==> src/rtl/uart_loader_pkg.sv <==
// Shared types and constants for the UART program loader.
// The loader takes 8N1 frames from a serial line and writes them into program memory.
package uart_loader_pkg;

   localparam int unsigned DEF_CLKS_PER_BIT = 104;
   localparam int unsigned DEF_MEM_SIZE     = 512;
   localparam int unsigned DATA_BITS        = 8;
   localparam int unsigned STOP_BITS        = 1;

   typedef enum logic [1:0] {
      RX_IDLE,
      RX_START,
      RX_DATA,
      RX_STOP
   } rx_state_e;

endpackage

==> src/rtl/uart_rx.sv <==
// 8N1 serial receiver: 2-flop synchroniser, framing FSM and mid-bit sample timing.
// o_byte_valid and o_frame_err are single-cycle pulses, raised in the cycle of the stop-bit sample.
module uart_rx
   import uart_loader_pkg::*;
#(
   parameter int unsigned CLKS_PER_BIT = DEF_CLKS_PER_BIT
) (
   input  logic       i_clk,
   input  logic       i_nrst,
   input  logic       i_rx,
   output logic [7:0] o_byte,
   output logic       o_byte_valid,
   output logic       o_frame_err,
   output logic       o_busy
);

   localparam int unsigned     CNT_W       = $clog2(CLKS_PER_BIT);
   localparam logic [CNT_W-1:0] FULL_RELOAD = CNT_W'(CLKS_PER_BIT - 1);
   localparam logic [CNT_W-1:0] HALF_RELOAD = CNT_W'(CLKS_PER_BIT / 2 - 1);
   localparam logic [2:0]       LAST_BIT    = 3'(DATA_BITS - 1);

   logic [1:0]       sync_q, sync_d;
   rx_state_e        state_q, state_d;
   logic [CNT_W-1:0] cnt_q, cnt_d;
   logic [2:0]       bit_q, bit_d;
   logic [7:0]       shift_q, shift_d;
   logic             wait_high_q, wait_high_d;
   logic             rx_s;

   assign rx_s   = sync_q[1];
   assign o_byte = shift_q;
   assign o_busy = (state_q != RX_IDLE);

   always_ff @(posedge i_clk) begin
      if (!i_nrst) begin
         sync_q      <= '1;
         state_q     <= RX_IDLE;
         cnt_q       <= '0;
         bit_q       <= '0;
         shift_q     <= '0;
         wait_high_q <= 1'b0;
      end else begin
         sync_q      <= sync_d;
         state_q     <= state_d;
         cnt_q       <= cnt_d;
         bit_q       <= bit_d;
         shift_q     <= shift_d;
         wait_high_q <= wait_high_d;
      end
   end

   always_comb begin
      sync_d       = {sync_q[0], i_rx};
      state_d      = state_q;
      cnt_d        = cnt_q;
      bit_d        = bit_q;
      shift_d      = shift_q;
      wait_high_d  = wait_high_q;
      o_byte_valid = 1'b0;
      o_frame_err  = 1'b0;
      unique case (state_q)
         RX_IDLE: begin
            // After a break the line must return high before a low counts as a start bit.
            if (rx_s) begin
               wait_high_d = 1'b0;
            end else if (!wait_high_q) begin
               state_d = RX_START;
               cnt_d   = HALF_RELOAD;
            end
         end
         RX_START: begin
            if (cnt_q != '0) begin
               cnt_d = cnt_q - CNT_W'(1);
            end else if (rx_s) begin
               state_d = RX_IDLE;
            end else begin
               state_d = RX_DATA;
               cnt_d   = FULL_RELOAD;
               bit_d   = '0;
            end
         end
         RX_DATA: begin
            if (cnt_q != '0) begin
               cnt_d = cnt_q - CNT_W'(1);
            end else begin
               shift_d = {rx_s, shift_q[7:1]};
               cnt_d   = FULL_RELOAD;
               if (bit_q == LAST_BIT) begin
                  state_d = RX_STOP;
               end else begin
                  bit_d = bit_q + 3'd1;
               end
            end
         end
         RX_STOP: begin
            if (cnt_q != '0) begin
               cnt_d = cnt_q - CNT_W'(1);
            end else begin
               state_d = RX_IDLE;
               if (rx_s) begin
                  o_byte_valid = 1'b1;
               end else begin
                  o_frame_err = 1'b1;
                  wait_high_d = 1'b1;
               end
            end
         end
         default: state_d = RX_IDLE;
      endcase
   end

endmodule

==> src/rtl/uart_loader.sv <==
// Boot loader: receives MEM_SIZE bytes over UART and writes them to consecutive addresses.
// o_load_done rises with the final write and holds until reset; later frames are decoded but not written.
module uart_loader
   import uart_loader_pkg::*;
#(
   parameter int unsigned CLKS_PER_BIT = DEF_CLKS_PER_BIT,
   parameter int unsigned MEM_SIZE     = DEF_MEM_SIZE,
   parameter int unsigned ADDR_W       = $clog2(MEM_SIZE)
) (
   input  logic              i_clk,
   input  logic              i_nrst,
   input  logic              i_uart_rx,
   output logic              o_mem_we,
   output logic [ADDR_W-1:0] o_mem_addr,
   output logic [7:0]        o_mem_data,
   output logic              o_load_done,
   output logic              o_frame_err,
   output logic              o_busy
);

   localparam logic [ADDR_W-1:0] LAST_ADDR = ADDR_W'(MEM_SIZE - 1);

   logic [7:0]        rx_byte;
   logic              rx_valid;
   logic              rx_ferr;

   logic [ADDR_W-1:0] ptr_q, ptr_d;
   logic              we_q, we_d;
   logic [ADDR_W-1:0] addr_q, addr_d;
   logic [7:0]        data_q, data_d;
   logic              done_q, done_d;
   logic              ferr_q, ferr_d;

   uart_rx #(
      .CLKS_PER_BIT(CLKS_PER_BIT)
   ) u_rx (
      .i_clk       (i_clk),
      .i_nrst      (i_nrst),
      .i_rx        (i_uart_rx),
      .o_byte      (rx_byte),
      .o_byte_valid(rx_valid),
      .o_frame_err (rx_ferr),
      .o_busy      (o_busy)
   );

   always_ff @(posedge i_clk) begin
      if (!i_nrst) begin
         ptr_q  <= '0;
         we_q   <= 1'b0;
         addr_q <= '0;
         data_q <= '0;
         done_q <= 1'b0;
         ferr_q <= 1'b0;
      end else begin
         ptr_q  <= ptr_d;
         we_q   <= we_d;
         addr_q <= addr_d;
         data_q <= data_d;
         done_q <= done_d;
         ferr_q <= ferr_d;
      end
   end

   // The pointer parks on the last address instead of wrapping once loading completes.
   always_comb begin
      ptr_d  = ptr_q;
      we_d   = 1'b0;
      addr_d = addr_q;
      data_d = data_q;
      done_d = done_q;
      ferr_d = ferr_q | rx_ferr;
      if (rx_valid && !done_q) begin
         we_d   = 1'b1;
         addr_d = ptr_q;
         data_d = rx_byte;
         if (ptr_q == LAST_ADDR) begin
            done_d = 1'b1;
         end else begin
            ptr_d = ptr_q + ADDR_W'(1);
         end
      end
   end

   assign o_mem_we    = we_q;
   assign o_mem_addr  = addr_q;
   assign o_mem_data  = data_q;
   assign o_load_done = done_q;
   assign o_frame_err = ferr_q;

endmodule

==> config.mk <==
export PLATFORM = ihp-sg13g2
export DESIGN_NAME = uart_loader
export DESIGN_NICKNAME = d
export VERILOG_FILES = /design/src/rtl/uart_loader_pkg.sv /design/src/rtl/uart_rx.sv /design/src/rtl/uart_loader.sv
export SDC_FILE = /design/constraint.sdc
export NUM_CORES = 1
export LEC_CHECK = 0
export ABC_AREA = 1
export BUFFER_PORTS_ARGS = -buffer_cell sg13g2_buf_2
export CAP_MARGIN = 20
export CORE_MARGIN = 18
export CORE_UTILIZATION = 50
export DETAILED_ROUTE_END_ITERATION = 12
export HOLD_SLACK_MARGIN = 0.1
export PLACE_DENSITY_LB_ADDON = 0.3
export SYNTH_ARGS = -nofsm -noshare
export SYNTH_HDL_FRONTEND = slang
export SYNTH_HIERARCHICAL = 1
export SYNTH_SLANG_ARGS = --single-unit
==> constraint.sdc <==
create_clock -name i_clk -period 1.8 [get_ports i_clk]
set_input_delay 0.27 -clock i_clk [delete_from_list [all_inputs] [get_ports i_clk]]
set_output_delay 0.27 -clock i_clk [all_outputs]
set_load 0.02 [all_outputs]
==> flow_summary_export.csv, run 1 <==
group,metric,value,unit
timing,finalHoldViolCount,0,
worst_setup_path,critPathMaxStageDelay,200,ps
clock_tree,cts_hold_buffers,0,
worst_setup_path,cp-endpoint,"ptr_q[1]$_SDFFE_PN0P_",
clock_tree,cts_buffer_depth,2,
placement,dp_cells,369,
logic_synthesis,synth.distinct_cells,21,
worst_setup_path,cp.required,1910,ps
timing,fmax,643.4,MHz
worst_setup_path,r2r_start,"u_rx/cnt_q[0]$_SDFFE_PN0P_",
power_and_ir_drop,power,2.718,mW
grt,grt_pass1_wl,11.23,mm
worst_setup_path,startpoint_type,"register",
flow_run,drv_cap,0,
grt,antenna_found_initial,0,
timing,fin_crit_sh,86.35,%
power_and_ir_drop,vdd_ir_drop_max,5.470,mV
route,vias,1954,
floorplanning,die_area,17060,um2
clock_tree,path_clk_slew,50,ps
power_and_ir_drop,power_density,516.6,nW/um2
placement,place_congestion,0.4788,
timing,slew_viol_final,0,
worst_setup_path,crit_chain,"nor2_2 > nand4_1 > buf_2 > nor3_2 > inv_1 > nor3_1 > nand2_1 > buf_1 > nor2_1 > nand2_1 > nand2_1 > nand2_1 > nor2_1",
worst_setup_path,cp_num_buf_inv,3,
grt,grtUsageTotal,5.599,%
min_path,hold_class,"input port to register",
route,dr_wl_metal3,2.813,mm
finish,layout.cells.non_filler,385,
worst_setup_path,crit_top_cell,"nand2_1",
worst_setup_path,ff2ff_setup_slack,250,ps
worst_setup_path,end_kind,"register",
clock_tree,cts_sinks,52,
timing,worst-slew-pin-transition,319.6,ps
timing,final.setup.tns,0,ps
route,routed_via_density,5.075,
logic_synthesis,syn-cell-area,4476,um2
floorplanning,core.rowCount,24,
timing,final.min_clock_period,1554,ps
timing,setup_viol,0,
worst_setup_path,crit_start,"u_rx/cnt_q[0]$_SDFFE_PN0P_",
floorplanning,ioPinCount,24,
finish,layout-drive-gt1-share,10.65,%
worst_setup_path,cp_max_fo,8,
status,status,"finished, final reports clean",
logic_synthesis,syn_inst,290,
clock_tree,cts_root_buf,"buf_4",
route,ant_nets,0,
grt,grt_overflow,0,
route,drt_pass1_iterations,4,
timing,grt_setup_unrepaired,"false",
finish,nets,386,
route,first_iter_violations,111,
finish,final_cell_mix,"dfrbpq_1, tiehi, inv_1, a21oi_1",
placement,dp_hpwl,5.111,mm
power_and_ir_drop,power_leakage,219.7,nW
floorplanning,die_x,130.6,um
worst_setup_path,arrival,1660,ps
clock_tree,numCtsBuffers,9,
clock_tree,h-tree-depth,3,
worst_setup_path,crit_path_top_delay_cell,"dfrbpq_1",
floorplanning,taps,0,
grt,grt_pass1_vias,2041,
timing,slew_headroom,87.25,%
route,drc,0,
floorplanning,fp.dieH,130.6,um
worst_setup_path,cp.depth,13,
worst_setup_path,critPathTopFamily,"simple AND/OR/NAND/NOR gates",
timing,drv_fanout,0,
worst_setup_path,critPathKind,"register to register",
finish,areaGrowthSynthToFinish,17.51,%
clock_tree,cts_tree,"done",
route,metal2_length,3.706,mm
worst_setup_path,worst_r2r_path_depth,13,
timing,finClkSkew,4.755,ps
placement,portBuffers,23,
logic_synthesis,syn_area_per_cell,15.43,um2
logic_synthesis,ys_seq_elements,52,
route,routed_wl,6.550,mm
route,wl_metal4,30,um
finish,insertedDiodeCount,0,
logic_synthesis,ys_warn_count,4,
logic_synthesis,seq_area_frac_synth,56.91,%
grt,grt_start_max_net_pins,9,
route,wire_per_inst,17.01,um
worst_setup_path,r2r_end,"ptr_q[1]$_SDFFE_PN0P_",
floorplanning,core_area,8535,um2
clock_tree,clock_latency,230,ps
floorplanning,initial_core_util,52.44,%
-- worst min-delay path by stage --
| stage | startpoint | end | slack, ps | cells past startpoint |
|---|---|---|---|---|
| 6_report | i_uart_rx | u_rx/sync_q[0]$_SDFF_PN1_ | 200 | 2 |
| 4_1_cts | i_uart_rx | u_rx/sync_q[0]$_SDFF_PN1_ | 190 | 2 |
| 2_1_floorplan | u_rx/sync_q[0]$_SDFF_PN1_ | u_rx/sync_q[1]$_SDFF_PN1_ | 250 | 1 |
| 3_3_place_gp | u_rx/sync_q[0]$_SDFF_PN1_ | u_rx/sync_q[1]$_SDFF_PN1_ | 260 | 1 |
| 3_5_place_dp | u_rx/sync_q[0]$_SDFF_PN1_ | u_rx/sync_q[1]$_SDFF_PN1_ | 260 | 1 |
| 5_1_grt | i_uart_rx | u_rx/sync_q[0]$_SDFF_PN1_ | 190 | 2 |
-- kinds of logic (layout without fill, tap and decap cells) --
family | count (synthesis) | in the layout | synth area share [%]
AO/OA/AOI/OAI | 82 | 82 | 16.78
XOR/XNOR | 4 | 4 | 1.297
flip-flops | 52 | 52 | 56.91
other | 2 | 52 | 0.3243
AND/OR/NAND/NOR | 92 | 92 | 17.02
buffers and inverters | 58 | 103 | 7.661
-- metal layers --
layer	track usage, %	share of wire, %	up-vias
Metal3	8.633	43	16
Metal1	-	-	1111
Metal2	14.52	57	827
Metal5	0	0	-
Metal4	0	0.46	0
-- flip-flops by register name (all words and copies together), names as in the netlist --
signal            cells
o_mem_addr            9
ptr_q                 9
o_mem_data            8
u_rx/o_byte           8
u_rx/cnt_q            7
u_rx/bit_q            3
u_rx/state_q          2
u_rx/sync_q           2
o_frame_err           1
o_load_done           1
o_mem_we              1
u_rx/wait_high_q      1
-- stage by stage --
stage / hold slack [ps] / setup WS (ps) / area [um2] / utilization, %
2_1_floorplan: 252.6 / 156.6 / 4839 / -
3_3_place_gp: 256.7 / 301.0 / 5084 / 59.57
3_5_place_dp: 260.9 / 211.3 / 5084 / 59.57
4_1_cts: 192.6 / 191.5 / 5236 / 61.35
5_1_grt: 187.2 / 88.39 / 5260 / 61.63
6_report: 200.5 / 245.7 / 5260 / 61.63
-- report_power, final --
group | total [mW] | switching, mW | internal, mW
Clock | 0.435 | 0.243 | 0.191
Sequential | 1.76 | 0.0552 | 1.71
Combinational | 0.522 | 0.335 | 0.187
Total | 2.72 | 0.633 | 2.08
-- final cells by class --
type                    count  area, um2
clock inverters             4      21.77
repair buffers             42      348.4
multi-input cells         178       1571
inverters                  48      263.1
flip-flops and latches     52       2547
fillers                   477       3275
tie cells                  52      377.4
clock buffers               9      130.6
-- what timing repair did --
| action | CTS | global route |
|---|---|---|
| setup buffers | 0 | 3 |
| resized for setup | 0 | 0 |
| setup endpoints to repair | 0 | 2 |
-- Yosys cell counts --
library cell,number,area share [%]
nand4_1,2,0.49
nand2_1,35,5.7
nor3_1,6,1.2
nand2b_1,3,0.61
o21ai_1,35,7.1
a21o_1,2,0.57
inv_2,1,0.16
buf_1,9,1.5
nor3_2,3,1.1
a21oi_1,45,9.1
nor2b_1,4,0.81
nand3b_1,1,0.28
nor2_2,1,0.24
inv_1,47,5.7
tiehi,2,0.32
nor2_1,25,4.1
xnor2_1,4,1.3
buf_4,1,0.32
nand3_1,9,1.8
nand2_2,3,0.73
dfrbpq_1,52,57
(Power assumes the default switching activity.)
==> inputs of run 2 (changes only) <==
--- a/config.mk
+++ b/config.mk
@@ -5,7 +5,6 @@
 export SDC_FILE = /design/constraint.sdc
 export NUM_CORES = 1
 export LEC_CHECK = 0
-export ABC_AREA = 1
 export BUFFER_PORTS_ARGS = -buffer_cell sg13g2_buf_2
 export CAP_MARGIN = 20
 export CORE_MARGIN = 18
==> run 2 against run 1 <==
  * Non-clock buffer count did not move
  * Largest cell class unchanged
  * First-iteration DRC count rose by 47%
  * Die area rose by 0.50%
  * Hold slack got worse by 7.5 ps
  * Synthesized cell count fell by 4.8%
  * Clock skew rose by 0.99 ps
  * Critical path depth fell by 5
  * Via count rose by 2.4%
  * Area after synthesis rose by 0.69%
==> flow_summary_export.csv, run 2 <==
group,metric,value,unit
floorplanning,die_area,17150,um2
worst_setup_path,end_kind,"register",
clock_tree,cts_sinks,52,
timing,fin_crit_sh,90.55,%
placement,portBuffers,23,
timing,setup_viol,0,
finish,areaGrowthSynthToFinish,16.67,%
power_and_ir_drop,power,2.176,mW
logic_synthesis,syn_inst,276,
min_path,hold_depth,2,
timing,slew_viol_final,0,
power_and_ir_drop,internal_power,1.814,mW
worst_setup_path,r2r_end,"ptr_q[3]$_SDFFE_PN0P_",
timing,final.setup.tns,0,ps
power_and_ir_drop,switchingPower,361.9,uW
floorplanning,ioPinCount,24,
floorplanning,fp.dieH,130.9,um
logic_synthesis,seq_area_frac_synth,56.52,%
route,first_iter_violations,163,
clock_tree,path_clk_slew,50,ps
power_and_ir_drop,clkPwrFrac,20.4,%
timing,fmax,613.5,MHz
logic_synthesis,synth_top_area_share,56.52,%
grt,grtUsageTotal,5.846,%
timing,finClkSkew,5.750,ps
power_and_ir_drop,power_leakage,226.6,nW
route,drc,0,
logic_synthesis,syn-cell-area,4507,um2
grt,grt_overflow,0,
power_and_ir_drop,combPwrFrac,6.6,%
clock_tree,cts_tree,"done",
flow_run,drv_cap,0,
timing,drv_fanout,0,
min_path,hold_class,"input port to register",
route,routed_wl,6.990,mm
timing,slew_headroom,83.77,%
timing,worst-slew-pin-transition,406.9,ps
logic_synthesis,synth_area_leaders,"dfrbpq_1, a21oi_1, nand2_1",
route,drt_pass1_iterations,4,
worst_setup_path,worst_r2r_path_depth,8,
worst_setup_path,cp_max_fo,7,
logic_synthesis,syn_area_per_cell,16.33,um2
worst_setup_path,ff2ff_setup_slack,170,ps
logic_synthesis,ys_warn_count,4,
worst_setup_path,cp.required,1920,ps
worst_setup_path,r2r_start,"u_rx/cnt_q[4]$_SDFFE_PN0P_",
finish,insertedDiodeCount,0,
floorplanning,initial_core_util,52.54,%
logic_synthesis,yosysTopAreaCell,"dfrbpq_1",
logic_synthesis,synth.distinct_cells,31,
timing,holdWs,193.0,ps
grt,grt_start_max_net_pins,9,
finish,final_cell_mix,"dfrbpq_1, tiehi, nand2_1, a21oi_1, nor2_1",
worst_setup_path,startpoint_type,"register",
worst_setup_path,critPathKind,"register to register",
route,vias,2000,
grt,grt_pass1_vias,2074,
floorplanning,core.rowCount,24,
logic_synthesis,synth.most_common_cell,"dfrbpq_1",
timing,finalHoldViolCount,0,
grt,antenna_found_initial,0,
power_and_ir_drop,vdd_ir_drop_max,4.772,mV
logic_synthesis,synth_common_cells,"dfrbpq_1, nand2_1, a21oi_1, nor2_1",
clock_tree,cts_root_buf,"buf_4",
placement,place_congestion,0.4588,
clock_tree,cts_hold_buffers,0,
placement,dp_hpwl,5.382,mm
power_and_ir_drop,seq_power_share,73.1,%
route,wire_per_inst,18.99,um
clock_tree,clock_latency,240,ps
power_and_ir_drop,swShare,16.63,%
finish,fin_area,5258,um2
finish,layout-drive-gt1-share,10.87,%
worst_setup_path,arrival,1750,ps
clock_tree,h-tree-depth,3,
min_path,hold_start,"i_uart_rx",
power_and_ir_drop,power_density,413.9,nW/um2
grt,grt_pass1_wl,11.64,mm
route,routed_via_density,5.435,
min_path,min_to,"u_rx/sync_q[0]$_SDFF_PN1_",
floorplanning,die_x,130.9,um
clock_tree,post-cts-setup-buffers,0,
floorplanning,core_area,8578,um2
logic_synthesis,ys_seq_elements,52,
clock_tree,numCtsBuffers,9,
status,status,"finished, final reports clean",
timing,final.min_clock_period,1630,ps
placement,placed_cell_area,5106,um2
finish,nets,369,
timing,grt_setup_unrepaired,"true",
logic_synthesis,synth_ff_type,"dfrbpq_1",
clock_tree,cts_buffer_depth,2,
floorplanning,taps,0,
route,ant_nets,0,
==> run 2: cell types whose count changed after synthesis, sizes merged, moves of 2 or more <==
cell	delta
or4	+2
nand2b	+3
nor4	+3
and2	+3
xnor2	-4
o21ai	-20
nand3	+6
or2	+2
a22oi	+4
inv	-35
a221oi	+5
nor3	+2
buf	+3
nand2	+9
==> run 2: cells by family after synthesis <==
kind of cell	synth area share (%)
other	0.3221
multiplexers	0.4428
buffers and inverters	4.026
AND/OR/NAND/NOR	23.19
AO/OA/AOI/OAI	15.50
flip-flops	56.52
==> run 2: worst max-delay path, cell delays in order, from the launching register on <==
cell and delay [ps]:
dfrbpq_1 240, nor3_1 180, and2_1 200, nand3_1 130
nor2_1 150, nand2b_1 190, nor2_2 170, nor2b_2 170
a21oi_1 80
==> run 2: metrics by stage <==
step,instances,util (%),setup WS [ps]
2_1_floorplan,326,-,156.9
3_3_place_gp,355,59.52,273.7
3_5_place_dp,355,59.52,207.3
4_1_cts,368,61.29,171.4
5_1_grt,368,61.29,-7.087
6_report,368,61.29,170.1
==> run 2: worst max-delay path by stage <==
stage,cells past startpoint,startpoint,slack [ps],endpoint
after global routing,8,u_rx/cnt_q[4]$_SDFFE_PN0P_,-7,o_mem_addr[4]$_SDFFE_PN0P_
after floorplan,10,u_rx/cnt_q[0]$_SDFFE_PN0P_,160,ptr_q[7]$_SDFFE_PN0P_
final,8,u_rx/cnt_q[4]$_SDFFE_PN0P_,170,ptr_q[3]$_SDFFE_PN0P_
after detailed placement,8,u_rx/cnt_q[0]$_SDFFE_PN0P_,210,o_mem_addr[6]$_SDFFE_PN0P_
after CTS,8,u_rx/cnt_q[0]$_SDFFE_PN0P_,170,o_mem_addr[6]$_SDFFE_PN0P_
after global placement,8,u_rx/cnt_q[0]$_SDFFE_PN0P_,270,o_mem_addr[6]$_SDFFE_PN0P_
==> run 2: what timing repair did <==
item | 4_1_cts | 5_1_grt
setup endpoints to repair | 0 | 4
gates resized for setup | 0 | 0
endpoints found under the hold margin | 0 | 0
==> run 2: routing by layer <==
layer	wire, um	up-vias	share of wire [%]	global-route usage, %
Metal5	0	-	0	0
Metal4	97	0	1.4	0.1369
Metal3	3122	24	45	9.032
Metal2	3770	858	54	15.00
Metal1	-	1118	-	-
==> run 2: cell type report <==
type                    instances  area [um2]
clock buffers                   9       130.6
fillers                       452        3320
clock inverters                 4       21.77
flip-flops and latches         52        2547
multi-input cells             196        1764
repair buffers                 42       346.6
inverters                      13       70.76
tie cells                      52       377.4
==> run 2: power by group through the flow <==
stage / logic [mW] / clock network (mW) / registers [mW]
after detailed placement: 0.139 / 0 / 1.61
after global routing: 0.159 / 0.495 / 1.59
after floorplan: 0.106 / 0 / 1.61
after global placement: 0.137 / 0 / 1.61
final: 0.143 / 0.444 / 1.59
after CTS: 0.140 / 0.457 / 1.59
